`src/rtl/parallel_row_collector_if.sv`:
```
// parallel_row_collector_if: serial word input and parallel row output handshakes.
interface parallel_row_collector_if #(
    parameter int DATA_WIDTH = 8,
    parameter int ROW_WIDTH  = 5
);
    localparam int CNT_W = $clog2(ROW_WIDTH + 1);
    logic                  in_valid;
    logic [DATA_WIDTH-1:0] in_data;
    logic                  in_ready;
    logic                  flush;
    logic                  row_valid;
    logic [DATA_WIDTH-1:0] row_data [ROW_WIDTH];
    logic [CNT_W-1:0]      row_count;
    logic                  row_ready;
    modport master (
        output in_valid, in_data, flush, row_ready,
        input  in_ready, row_valid, row_data, row_count
    );
    modport slave (
        input  in_valid, in_data, flush, row_ready,
        output in_ready, row_valid, row_data, row_count
    );
endinterface

```
`src/rtl/parallel_row_collector.sv`:
```
// parallel_row_collector: assembles a serial word stream into rows of ROW_WIDTH words,
// with flush to emit a partial row early.
module parallel_row_collector #(
    parameter int DATA_WIDTH = 8,
    parameter int ROW_WIDTH  = 5
) (
    input logic clk,
    input logic arst,
    parallel_row_collector_if.slave bus
);
    localparam int CNT_W = $clog2(ROW_WIDTH + 1);
    typedef enum logic {COLLECT, FULL} state_t;
    state_t state, state_nxt;
    logic [CNT_W-1:0] count, count_inc, row_cnt;
    logic [DATA_WIDTH-1:0] data [ROW_WIDTH];
    logic accept, to_full, hand_off;
    always_ff @(posedge clk or posedge arst) begin
        if (arst) state <= COLLECT;
        else state <= state_nxt;
    end
    always_comb begin
        accept    = bus.in_valid && state == COLLECT;
        count_inc = count + CNT_W'(accept);
        to_full   = state == COLLECT &&
                    ((accept && count == CNT_W'(ROW_WIDTH - 1)) || (bus.flush && count_inc != '0));
        hand_off  = state == FULL && bus.row_ready;
        state_nxt = to_full ? FULL : hand_off ? COLLECT : state;
    end
    assign bus.in_ready  = state == COLLECT;
    assign bus.row_valid = state == FULL;
    assign bus.row_data  = data;
    assign bus.row_count = row_cnt;
    // Clearing on hand-off guarantees the unfilled tail of a flushed row reads 0.
    always_ff @(posedge clk or posedge arst) begin
        if (arst) begin
            count   <= '0;
            row_cnt <= '0;
            for (int i = 0; i < ROW_WIDTH; i++) data[i] <= '0;
        end else begin
            if (hand_off) begin
                count   <= '0;
                row_cnt <= '0;
            end else begin
                if (accept) count <= count_inc;
                if (to_full) row_cnt <= count_inc;
            end
            for (int i = 0; i < ROW_WIDTH; i++)
                if (hand_off) data[i] <= '0;
                else if (accept && count == CNT_W'(i)) data[i] <= bus.in_data;
        end
    end
    a_excl: assert property (@(posedge clk) disable iff (arst) !(bus.in_ready && bus.row_valid));
    a_cnt:  assert property (@(posedge clk) disable iff (arst) row_cnt <= CNT_W'(ROW_WIDTH));
    for (genvar g = 0; g < ROW_WIDTH; g++) begin : g_stable
        a_stable: assert property (@(posedge clk) disable iff (arst)
            bus.row_valid && !bus.row_ready |=> $stable(data[g]));
    end
endmodule

```
`src/flat_wrapper.sv`:
```
// flat-port wrapper written by rule: the top's interface ports become plain ports
module parallel_row_collector_flat 
#(
    parameter int DATA_WIDTH = 8,
    parameter int ROW_WIDTH  = 5
)
  (clk, arst, bus_in_valid, bus_in_data, bus_flush, bus_row_ready, bus_in_ready, bus_row_valid, bus_row_data, bus_row_count);
  parallel_row_collector_if #(.DATA_WIDTH(DATA_WIDTH), .ROW_WIDTH(ROW_WIDTH)) bus_i ();
  input logic clk;
  input logic arst;
  input wire logic [$bits(bus_i.in_valid)-1:0] bus_in_valid;
  input wire logic [$bits(bus_i.in_data)-1:0] bus_in_data;
  input wire logic [$bits(bus_i.flush)-1:0] bus_flush;
  input wire logic [$bits(bus_i.row_ready)-1:0] bus_row_ready;
  output wire logic [$bits(bus_i.in_ready)-1:0] bus_in_ready;
  output wire logic [$bits(bus_i.row_valid)-1:0] bus_row_valid;
  output wire logic [$bits(bus_i.row_data)-1:0] bus_row_data;
  output wire logic [$bits(bus_i.row_count)-1:0] bus_row_count;
  assign bus_i.in_valid = bus_in_valid;
  assign bus_i.in_data = bus_in_data;
  assign bus_i.flush = bus_flush;
  assign bus_i.row_ready = bus_row_ready;
  assign bus_in_ready = bus_i.in_ready;
  assign bus_row_valid = bus_i.row_valid;
  assign bus_row_data = {>>{bus_i.row_data}};
  assign bus_row_count = bus_i.row_count;
  parallel_row_collector #(.DATA_WIDTH(DATA_WIDTH), .ROW_WIDTH(ROW_WIDTH)) u_core (.clk(clk), .arst(arst), .bus(bus_i));
endmodule
```
`config.mk`:
```
export PLATFORM = ihp-sg13g2
export DESIGN_NAME = parallel_row_collector_flat
export DESIGN_NICKNAME = d
export VERILOG_FILES = /design/src/rtl/parallel_row_collector_if.sv /design/src/rtl/parallel_row_collector.sv /design/src/flat_wrapper.sv
export SDC_FILE = /design/constraint.sdc
export NUM_CORES = 1
export LEC_CHECK = 0
export BUFFER_PORTS_ARGS = -buffer_cell sg13g2_buf_2
export CAP_MARGIN = 25
export CORE_MARGIN = 17
export CORE_UTILIZATION = 54
export DETAILED_ROUTE_END_ITERATION = 10
export HOLD_SLACK_MARGIN = 0.03
export PLACE_DENSITY = 0.81
export SYNTH_ARGS = -nofsm -noshare
export SYNTH_HDL_FRONTEND = slang
export SYNTH_SLANG_ARGS = --single-unit
```
`constraint.sdc`:
```
create_clock -name clk -period 1.26 [get_ports clk]
set_input_delay 0.126 -clock clk [delete_from_list [all_inputs] [get_ports clk]]
set_output_delay 0.126 -clock clk [all_outputs]
set_load 0.01 [all_outputs]
```
==> metrics.sh, run 1 <==
FINAL_CORE_UTILIZATION_PCT=66.31
TIGHTESTPINTRANSITION_NS=0.3364
CLOCK_SKEW_NS=0.003494
PLACE_HPWL_MM=6.082
WORSTSETUPSTARTPOINT='u_core.count[0]'
NUMBER_OF_ANTENNA_VIOLATIONS_AT_THE_FIRST_CHECK_IN_GLOBAL_ROUTING=0
IO-PIN-COUNT=58
DR_TOTAL_VIAS=1732
GRT_PASS1_VIAS=1844
FF_LATCH_AREA_UM2=2302
FIN_CRIT_SH_PCT=89.95
DIE_AREA_UM2=14870
MIN_PATH_TYPE='input port to flop'
HTREEDEPTH=3
TAP_CELL_COUNT=0
DP_CELLS=292
GRTUSAGEMETAL2_PCT=18.23
POST_CTS.REPAIR.SETUP_BUFFERS=0
TIMING.FINAL.HOLD_VIOLATIONS=0
DRT-VIAS-PER-INSTANCE=5.735
PART_OF_THE_YOSYS_AREA_USED_FOR_SEQUENTIAL_ELEMENTS_PCT=55.15
WORST-R2R-SETUP-SLACK_NS=0.13
YOSYS.CELL_TYPES.COUNT=32
GLOBAL_ROUTE_LAYER_WITH_THE_GREATEST_USAGE='Metal2'
NFILLCELLS=368
AREA.GROWTH.SYNTH_TO_FINAL_PCT=15.38
DETAIL_ROUTE.DRC_VIOLATIONS=0
CRITICAL_PATH.N_BUFFERS_INVERTERS=1
DRIVE_GT1_SHARE_PCT=24.83
POST_SYNTH_INST_COUNT=222
TIMING.RR.START='u_core.count[0]'
HOLD_BUFFERS=0
REG2REG_TO='u_core.bus.row_data[27]'
WIRE_LENGTH_OF_THE_FIRST_GLOBAL_ROUTING_PASS_MM=11.94
STANDARD_CELL_WITH_THE_MAXIMUM_STAGE_DELAY_ON_THE_CRITICAL_PATH='sg13g2_nor4_2'
CTS.SINK_COUNT=47
INSERTEDDIODECOUNT=0
GP_CONGESTION=0.4938
GLOBAL_ROUTE.OVERFLOW_TOTAL=0
FINAL_CELLS=302
MULTI_INPUT_AREA_UM2=1609
PIN_COUNT_OF_THE_BIGGEST_NET_ENTERING_GLOBAL_ROUTING=9
PINS_OVER_THEIR_FANOUT_LIMIT=0
CTS_TREE='built'
SETUP_VIOL=0
DATA_REQUIRED_TIME_AT_THE_WORST_ENDPOINT_NS=1.35
CELLLEAKAGEPOWER_nW=177.6
TIMING.MAX_SLEW.REL_SLACK_PCT=86.59
SYNTH-SEQ-CELLS=47
LAYOUT_SETUP_WS_NS=0.1266
ARRIVAL_TIME_AT_THE_WORST_ENDPOINT_NS=1.23
SYN_AREA_UM2=4175
WORSTSETUPPATHTYPE='flop to flop'
SLEW_LIMIT_FAILS=0
CRITICAL_PATH.ENDPOINT='u_core.bus.row_data[27]'
PLACEMENT.IO_BUFFERS=57
TRACK_USAGE_PCT=7.400
INITIAL_CORE_UTIL_PCT=57.47
MAXCLOCKFREQUENCY_MHz=882.3
GRT_SETUP_UNREPAIRED='false'
DIE_HEIGHT_UM=121.9
FF2FF_PATH_DEPTH=5
POWER_PER_CELL_AREA_nW_PER_UM2=1098
SUM_OF_ROUTED_WIRE_LENGTH_OVER_ALL_LAYERS_MM=7.637
CLK-INSERTION-DELAY-LATE_NS=0.22
POST_CTS_RESIZED=0
YOSYSWARNINGCOUNT=1
TIMING.CRITICAL_PATH.SLOWEST_CELL_DELAY_NS=0.29
DETAIL-ROUTE-ANTENNA-NETS=0
METAL3_USAGE_PCT=12.08
DOMINANTREGCELLSYNTH='sg13g2_dfrbpq_1'
SYNTHESIS.AREA_PER_INSTANCE_UM2=18.81
CTS_ROOT_BUFFER='sg13g2_buf_4'
TIMING.CRITICAL_PATH.FROM_TYPE='flop'
IR_WORST_VDD_uV=14920
PRE_CTS_SLACK_NS=0.1487
ROWS=22
WORST_PATH_DOMINANT_CELL_FAMILY='simple AND/OR/NAND/NOR gates'
TRITONCTS.NUM_BUFFERS=9
CTS-ROOT-TO-SINK-BUFFERS=2
SYNTH_FP_NETS=235
DETAILEDROUTE.FIRSTPASSITERATIONCOUNT=4
PATH_CELLS='nand2_2 -> nor4_2 -> buf_1 -> nand2_1 -> a21oi_1'
CTS.REPORTEDPATHS.CLKPINSLEW_NS=0.04
GLOBAL_ROUTE.USAGE.METAL4_PCT=0
DRTITER0DRC=77
CRITICAL_PATH_CELL_COUNT=5
DRT-WIRELENGTH-PER-CELL_UM=25.29
SETUP.WORST_PATH.END_CLASS='flop'
COREAREA_UM2=7265
DESIGN.FINAL.NETS=316
DIE_OUTLINE_WIDTH_UM=121.9
PERIOD_NEEDED_NS=1.133
WORST-PATH-MAX-FANOUT=8
FIN_TNS_SETUP_NS=0
CAP_VIOLATIONS=0
RUN_STATUS='complete, no violations'
[placed cells by master, fill, tap and decap left out, types with 4 or more instances in the layout]
cell / n
sg13g2_buf_2: 59
sg13g2_buf_4: 9
sg13g2_inv_1: 5
sg13g2_nor4_1: 6
sg13g2_and2_1: 18
sg13g2_mux2_1: 17
sg13g2_buf_1: 26
sg13g2_nand2b_1: 19
sg13g2_dfrbpq_1: 47
sg13g2_o21ai_1: 4
sg13g2_a21oi_1: 30
sg13g2_nand2_1: 33
[per-layer routing]
metal	wire [um]	up-vias
Metal1	-	954
Metal2	4100	760
Metal3	3415	18
Metal4	121	0
Metal5	0	-
[cells in the mapped netlist (2+ instances only)]
library cell,count,share of area (%)
sg13g2_a21oi_1,30,6.5
sg13g2_and2_1,18,3.9
sg13g2_and4_1,2,0.70
sg13g2_buf_1,5,0.87
sg13g2_buf_2,4,0.87
sg13g2_buf_4,2,0.70
sg13g2_buf_8,4,2.3
sg13g2_dfrbpq_1,47,55
sg13g2_inv_1,4,0.52
sg13g2_mux2_1,17,7.4
sg13g2_nand2_1,33,5.7
sg13g2_nand2b_1,19,4.1
sg13g2_nand3_1,3,0.65
sg13g2_nand3b_1,3,0.91
sg13g2_nand4_1,2,0.52
sg13g2_nor3_1,3,0.65
sg13g2_nor4_1,6,1.6
sg13g2_o21ai_1,4,0.87
sg13g2_xnor2_1,2,0.70
sg13g2_xor2_1,2,0.70
[worst min path at each step]
stage                                       start                 endpoint  slack [ns]  depth (start not counted)
after global placement    u_core.bus.row_data[10]  u_core.bus.row_data[10]        0.29                          2
after global routing               bus_in_data[1]  u_core.bus.row_data[25]        0.10                          3
after detailed placement  u_core.bus.row_data[13]  u_core.bus.row_data[13]        0.29                          2
final                              bus_in_data[1]   u_core.bus.row_data[1]        0.11                          3
after CTS                          bus_in_data[1]  u_core.bus.row_data[25]        0.10                          3
after floorplan                     bus_row_ready     u_core.bus.row_valid        0.20                          1
[worst reg2reg max path: cells and delay by family, from the launching register on]
family | cells | stage delay [ns]
AND/OR/NAND/NOR | 3 | 0.49
flip-flops | 1 | 0.25
buffers and inverters | 1 | 0.19
AO/OA/AOI/OAI | 1 | 0.08
[area by class of cell]
class | count | area share, %
clock buffers | 9 | 2.712
clock inverters | 1 | 0.1130
repair buffers | 86 | 15.52
flip-flops and latches | 47 | 47.80
multi-input cells | 155 | 33.41
inverters | 4 | 0.4520
[metrics by stage]
| stage | hold WS, ns | cell area, um^2 | total power [mW] |
|---|---|---|---|
| after detailed placement | 0.2896 | 4681 | 4.785 |
| after global routing | 0.1025 | 4817 | 5.588 |
| after global placement | 0.2908 | 4681 | 4.730 |
| after CTS | 0.1046 | 4817 | 5.333 |
| after floorplan | 0.1998 | 4175 | 4.238 |
| final | 0.1143 | 4817 | 5.289 |
[state kept, by name (all words and copies together), names as in the netlist]
register              flops
u_core.bus.row_count      3
u_core.bus.row_data      40
u_core.bus.row_valid      1
u_core.count              3
[power breakdown]
group	internal [mW]	total (mW)	switching, mW
sequential	2.84	3.08	0.244
combinational	0.866	1.65	0.783
clock	0.265	0.556	0.292
total	3.97	5.29	1.32
[cell families after synthesis]
family / Yosys count / synth area share [%]
AO/OA/AOI/OAI: 36 / 8.040
XOR/XNOR: 4 / 1.391
buffers and inverters: 20 / 6.302
flip-flops: 47 / 55.15
multiplexers: 18 / 7.866
AND/OR/NAND/NOR: 97 / 21.25
Power figures use the tool's default switching activity.
==> inputs of run 2 (changes only) <==
- CORE_MARGIN: 17 -> unset
- SETUP_SLACK_MARGIN: unset -> 0.3
==> metrics.sh, run 2 (same netlist as run 1, synthesis figures left out) <==
RUN_STATUS='complete, no violations'
ROWS=22
DETAIL_ROUTE.DRC_VIOLATIONS=0
PIN_COUNT_OF_THE_BIGGEST_NET_ENTERING_GLOBAL_ROUTING=9
DATA_REQUIRED_TIME_AT_THE_WORST_ENDPOINT_NS=1.35
DRIVE_GT1_SHARE_PCT=33.02
PLACE_HPWL_MM=5.975
SETUP.WORST_PATH.END_CLASS='flop'
MOST-COMMON-LAYOUT-CELLS='70 x sg13g2_buf_2, 43 x sg13g2_dfrbpq_1, 33 x sg13g2_nand2_1'
POWER_FRAC_CLOCK_PCT=10.5
LARGEST_REGISTER_FF_COUNT=40
CELLLEAKAGEPOWER_nW=169.8
GP_CONGESTION=0.5096
POWER_PER_CELL_AREA_nW_PER_UM2=1096
CAP_VIOLATIONS=0
DIE_HEIGHT_UM=122.9
NFILLCELLS=341
WORSTSETUPPATHTYPE='flop to flop'
DRTITER0DRC=108
DRT-VIAS-PER-INSTANCE=5.990
INSERTEDDIODECOUNT=0
GRT_PASS1_VIAS=1938
CTS_TREE='built'
ARRIVAL_TIME_AT_THE_WORST_ENDPOINT_NS=1.04
DIE_OUTLINE_WIDTH_UM=122.9
MIN_PATH_TYPE='input port to flop'
TIMING.FINAL.HOLD_VIOLATIONS=0
TIMING.MAX_SLEW.REL_SLACK_PCT=90.43
PERIOD_NEEDED_NS=0.9502
DESIGN.FINAL.NETS=329
COMB_POWER_SHARE_PCT=33.5
SLEW_LIMIT_FAILS=0
TIGHTESTPINTRANSITION_NS=0.2399
GRT_SETUP_UNREPAIRED='true'
IR_WORST_VDD_uV=12060
CLK-INSERTION-DELAY-LATE_NS=0.23
WIRE_LENGTH_OF_THE_FIRST_GLOBAL_ROUTING_PASS_MM=12.36
CTS-ROOT-TO-SINK-BUFFERS=2
HOLD_BUFFERS=0
FINAL_CELLS=315
POWER.INTERNAL_mW=4.099
PLACEMENT.IO_BUFFERS=57
INITIAL_CORE_UTIL_PCT=57.47
COREAREA_UM2=7265
IO-PIN-COUNT=58
SEQ_POWER_SHARE_PCT=56.0
DIE_AREA_UM2=15110
MOSTFREQUENTLAYOUTCELL='sg13g2_buf_2'
CTS.SINK_COUNT=47
NET-SWITCHING-POWER_mW=1.426
DR_TOTAL_VIAS=1887
CTS_ROOT_BUFFER='sg13g2_buf_4'
SWITCHING_SHARE_PCT=25.80
SUM_OF_ROUTED_WIRE_LENGTH_OVER_ALL_LAYERS_MM=8.164
TIMING.CRITICAL_PATH.FROM_TYPE='flop'
DP_CELLS=290
PINS_OVER_THEIR_FANOUT_LIMIT=0
DETAIL-ROUTE-ANTENNA-NETS=0
TRACK_USAGE_PCT=7.208
TAP_CELL_COUNT=0
TRITONCTS.NUM_BUFFERS=9
NUMBER_OF_ANTENNA_VIOLATIONS_AT_THE_FIRST_CHECK_IN_GLOBAL_ROUTING=0
WORST-PATH-MAX-FANOUT=8
GLOBAL_ROUTE.OVERFLOW_TOTAL=0
SETUP_VIOL=0
DRT-WIRELENGTH-PER-CELL_UM=25.92
DETAILEDROUTE.FIRSTPASSITERATIONCOUNT=4
FIN_CRIT_SH_PCT=75.41
HTREEDEPTH=3
CTS.REPORTEDPATHS.CLKPINSLEW_NS=0.04
CLOCK_SKEW_NS=0.004515
FIN_TNS_SETUP_NS=0
MAXCLOCKFREQUENCY_MHz=1052
AREA.GROWTH.SYNTH_TO_FINAL_PCT=20.73
run 2: changes by cell type in the layout (fill, tap and decap cells not counted), sizes merged:
cell,delta
buf,+13
run 2: what timing repair did:
| item | 4_1_cts | 5_1_grt |
|---|---|---|
| gates resized for setup | 14 | 16 |
| setup buffers | 5 | 10 |
| pin swaps | 2 | 6 |
| setup endpoints to repair | 43 | 44 |
run 2: critical path, stage by stage, from the launching register on:
cell,delay [ns]
sg13g2_dfrbpq_2,0.23
sg13g2_buf_2,0.12
sg13g2_or3_2,0.21
sg13g2_a21oi_2,0.10
sg13g2_nor4_2,0.06
sg13g2_nor4_1,0.09
run 2: worst paths after layout:
path                                         start                      end  slack [ns]  cells after the start
setup / recovery                   u_core.count[0]  u_core.bus.row_count[1]        0.31                      5
max in group asynchronous                     arst  u_core.bus.row_data[34]        0.74                      4
min in group asynchronous                     arst          u_core.count[2]        0.18                      2
setup reg to reg                   u_core.count[0]  u_core.bus.row_count[1]        0.31                      5
hold / removal                       bus_row_ready     u_core.bus.row_valid         0.1                      2
hold reg to reg            u_core.bus.row_data[13]  u_core.bus.row_data[13]        0.30                      2
run 2: through the flow:
| stage | area (um^2) | util (%) | setup WS [ns] | hold WS (ns) | power, mW |
|---|---|---|---|---|---|
| floorplan | 4177 | - | 0.3273 | 0.1998 | 4.236 |
| global placement | 4656 | 64.09 | 0.1890 | 0.2856 | 4.740 |
| detailed placement | 4656 | 64.09 | 0.1858 | 0.2907 | 4.786 |
| CTS | 4888 | 67.28 | 0.3060 | 0.09616 | 5.422 |
| global route | 5040 | 69.38 | 0.2473 | 0.09223 | 5.819 |
| finish | 5040 | 69.38 | 0.3098 | 0.09644 | 5.525 |
run 2: power by group through the flow:
stage	Combinational (mW)	Sequential (mW)	Clock [mW]
after floorplan	1.08	3.15	0
after global placement	1.64	3.10	0
after detailed placement	1.68	3.10	0
after CTS	1.74	3.09	0.594
after global routing	2.03	3.15	0.645
final	1.85	3.09	0.582
run 2: layout make-up:
| cell class | count | area [um^2] | area share (%) |
|---|---|---|---|
| Inverter | 4 | 23.59 | 0.4680 |
| Multi-Input combinational cell | 155 | 1671 | 33.15 |
| Clock buffer | 9 | 130.6 | 2.592 |
| Timing Repair Buffer | 99 | 899.9 | 17.85 |
| Clock inverter | 1 | 5.443 | 0.1080 |
| Sequential cell | 47 | 2310 | 45.82 |
run 2: routing by layer:
layer | part of all wire, % | global-route usage [%] | wire (um)
Metal2 | 51 | 17.72 | 4159
Metal4 | 2.2 | 0 | 180
Metal3 | 47 | 11.84 | 3823
Metal5 | 0 | 0 | 0
==> inputs of run 3 (changes only) <==
- ABC_AREA: unset -> 1
- CORE_UTILIZATION: 54 -> 52
- clock period: 1.26 -> 0.9 ns (I/O delays scaled with it)
==> metrics.sh, run 3 <==
RUN_STATUS='finished, violations left'
VIOLATIONS='setup timing'
IR_WORST_VDD_uV=14130
PLACEMENT.CELL_AREA_UM2=4362
TIMING.CRITICAL_PATH.FROM_TYPE='flop'
CTS.SINK_COUNT=47
MOST-COMMON-LAYOUT-CELLS='77 x sg13g2_buf_1, 49 x sg13g2_buf_2, 40 x sg13g2_mux2_1'
LAYOUT_SETUP_WS_NS=-0.1672
ROWS=21
TAP_CELL_COUNT=0
PINS_OVER_THEIR_FANOUT_LIMIT=0
TIMING.FINAL.HOLD_VIOLATIONS=0
PATH_CELLS='buf_1 -> buf_1 -> nand2_2 -> buf_8 -> o21ai_1 -> buf_2 -> mux2_1'
DR_TOTAL_VIAS=1665
NUMBER_OF_ANTENNA_VIOLATIONS_AT_THE_FIRST_CHECK_IN_GLOBAL_ROUTING=0
SYNTH-SEQ-CELLS=47
GP_CONGESTION=0.5321
GRT_PASS1_VIAS=1722
CLK-INSERTION-DELAY-LATE_NS=0.22
YOSYS.CELL_TYPES.COUNT=20
FINAL_CORE_UTILIZATION_PCT=84.88
ARRIVAL_TIME_AT_THE_WORST_ENDPOINT_NS=1.17
WORST-R2R-SETUP-SLACK_NS=-0.17
COREAREA_UM2=6516
TIMING.MAX_SLEW.REL_SLACK_PCT=91.00
DIE_HEIGHT_UM=117.8
TIMING.RR.START='u_core.bus.row_valid'
DETAIL_ROUTE.DRC_VIOLATIONS=0
WORST-PATH-MAX-FANOUT=4
DRT-WIRELENGTH-PER-CELL_UM=26.73
YS_TOP_CELLS_BY_COUNT='47 x sg13g2_dfrbpq_1, 40 x sg13g2_mux2_1, 14 x sg13g2_nand2_1'
MOSTFREQUENTLAYOUTCELL='sg13g2_buf_1'
WORSTSETUPPATHTYPE='flop to flop'
YOSYSWARNINGCOUNT=1
INSERTEDDIODECOUNT=0
HTREEDEPTH=3
POST_SYNTH_INST_COUNT=147
SUM_OF_ROUTED_WIRE_LENGTH_OVER_ALL_LAYERS_MM=8.313
SLEW_LIMIT_FAILS=0
DETAIL-ROUTE-ANTENNA-NETS=0
PLACE_HPWL_MM=5.519
REG2REG_TO='u_core.bus.row_data[12]'
PRE_CTS_SLACK_NS=-0.1386
PERIOD_NEEDED_NS=1.067
SYNTH_FP_NETS=160
MAXCLOCKFREQUENCY_MHz=937.0
PIN_COUNT_OF_THE_BIGGEST_NET_ENTERING_GLOBAL_ROUTING=9
CLOCK_SKEW_NS=0.003692
WORSTSETUPSTARTPOINT='u_core.bus.row_valid'
SYNTH_LARGEST_TYPE_AREA_FRACTION_PCT=64.58
DIE_OUTLINE_WIDTH_UM=117.8
LARGEST_REGISTER_FF_COUNT=40
DESIGN.FINAL.NETS=319
GRT_SETUP_UNREPAIRED='true'
POWER_PER_CELL_AREA_nW_PER_UM2=1770
GLOBAL_ROUTE.OVERFLOW_TOTAL=0
HOLD_SLACK_FINAL_NS=0.09742
CELLLEAKAGEPOWER_nW=123.7
CRITICAL_PATH.ENDPOINT='u_core.bus.row_data[12]'
SYNTHESIS.AREA_PER_INSTANCE_UM2=24.25
CTS-ROOT-TO-SINK-BUFFERS=2
TRITONCTS.NUM_BUFFERS=9
DRIVE_GT1_SHARE_PCT=45.02
STANDARD_CELL_WITH_THE_MAXIMUM_STAGE_DELAY_ON_THE_CRITICAL_PATH='sg13g2_dfrbpq_2'
DIE_AREA_UM2=13880
CAP_VIOLATIONS=0
CRITICAL-PATH-TOP-CELL-BY-COUNT='sg13g2_buf_1'
TIGHTESTPINTRANSITION_NS=0.2257
SYNTH_MOST_COMMON_CELL='sg13g2_dfrbpq_1'
SYNTH_AREA_LEADERS='sg13g2_dfrbpq_1 65%, sg13g2_mux2_1 20%, sg13g2_nand2_1 2.8%'
FF2FF_PATH_DEPTH=7
HOLD_BUFFERS=0
FINAL_CELLS=311
DP_CELLS=233
DRT-VIAS-PER-INSTANCE=5.354
TRACK_USAGE_PCT=7.932
SYN_AREA_UM2=3565
MOST_AREA_HUNGRY_CELL_TYPE_IN_THE_YOSYS_NETLIST='sg13g2_dfrbpq_1'
DETAILEDROUTE.FIRSTPASSITERATIONCOUNT=4
WIRE_LENGTH_OF_THE_FIRST_GLOBAL_ROUTING_PASS_MM=12.07
DRTITER0DRC=70
MIN_PATH_TYPE='input port to async pin'
DESIGN_AREA_UM2=5530
CTS_TREE='built'
DATA_REQUIRED_TIME_AT_THE_WORST_ENDPOINT_NS=1.01
SETUP_VIOL=45
PLACEMENT.IO_BUFFERS=57
SETUP.WORST_PATH.END_CLASS='flop'
CTS_ROOT_BUFFER='sg13g2_buf_4'
TIMING.CRITICAL_PATH.SLOWEST_CELL_DELAY_NS=0.22
IO-PIN-COUNT=58
DOMINANTREGCELLSYNTH='sg13g2_dfrbpq_1'
CTS.REPORTEDPATHS.CLKPINSLEW_NS=0.05
PART_OF_THE_YOSYS_AREA_USED_FOR_SEQUENTIAL_ELEMENTS_PCT=64.58
AREA.GROWTH.SYNTH_TO_FINAL_PCT=55.11
INITIAL_CORE_UTIL_PCT=54.72
FIN_CRIT_SH_PCT=118.6
[run 3: changes by cell type after synthesis, moves of 9 or more]
cell	previous run	this run
sg13g2_mux2_1	17	40
sg13g2_and2_1	18	0
sg13g2_nand2_1	33	14
sg13g2_nand2b_1	19	0
sg13g2_a21oi_1	30	1
sg13g2_nor2b_1	1	10
[run 3: cells by family after synthesis]
kind of cell	synth area share, %
and+or+nand+nor	10.69
AOI/OAI and AO/OA	1.221
buffers and inverters	3.155
DFF	64.58
muxes	20.36
[run 3: what timing repair did]
action	in CTS	in global routing
pin swaps	7	8
setup buffers	39	23
gates resized for setup	34	41
endpoints found under the setup margin	88	92
[run 3: per-stage QoR]
step	power (mW)	setup TNS (ns)
6_report	9.789	-4.497
5_1_grt	10.24	-6.826
4_1_cts	8.775	-2.594
3_5_place_dp	7.266	-2.386
3_3_place_gp	7.160	-1.405
2_1_floorplan	5.994	-0.4072
[run 3: worst min-delay path by stage]
stage                              endpoint  slack, ns  cells after the start               startpoint
finish              u_core.bus.row_data[14]        0.1                      2                     arst
CTS                 u_core.bus.row_data[22]       0.09                      2                     arst
detailed placement  u_core.bus.row_count[2]       0.29                      2  u_core.bus.row_count[2]
global placement    u_core.bus.row_count[0]       0.29                      2  u_core.bus.row_count[0]
floorplan                   bus_row_data[0]       0.26                      0   u_core.bus.row_data[0]
global route        u_core.bus.row_data[22]       0.09                      2                     arst
[run 3: layer usage]
layer	share of wire (%)	vias up	wire length [um]	track usage [%]
Metal1	-	862	-	-
Metal2	59	771	4914	21.75
Metal3	39	32	3262	11.21
Metal4	1.6	0	136	0.1715
Metal5	0	-	0	0
[run 3: critical path, delay by kind of cell (launching register included)]
family	cells	cell delay, ns
AND/OR/NAND/NOR	1	0.08
AO/OA/AOI/OAI	1	0.06
flip-flops	1	0.22
multiplexers	1	0.18
buffers and inverters	4	0.41
[run 3: area by class of cell]
class	instances	area [um^2]
clock buffer	15	174.2
clock inverter	1	5.443
fill	195	985.2
multi-input combinational	88	1223
timing repair buffer	153	1720
inverter	7	68.95
sequential	47	2339
[run 3: report_power, final]
group / total, mW / internal (mW) / switching, mW
Clock: 0.912 / 0.446 / 0.466
Sequential: 4.66 / 4.26 / 0.403
Combinational: 4.22 / 2.64 / 1.58
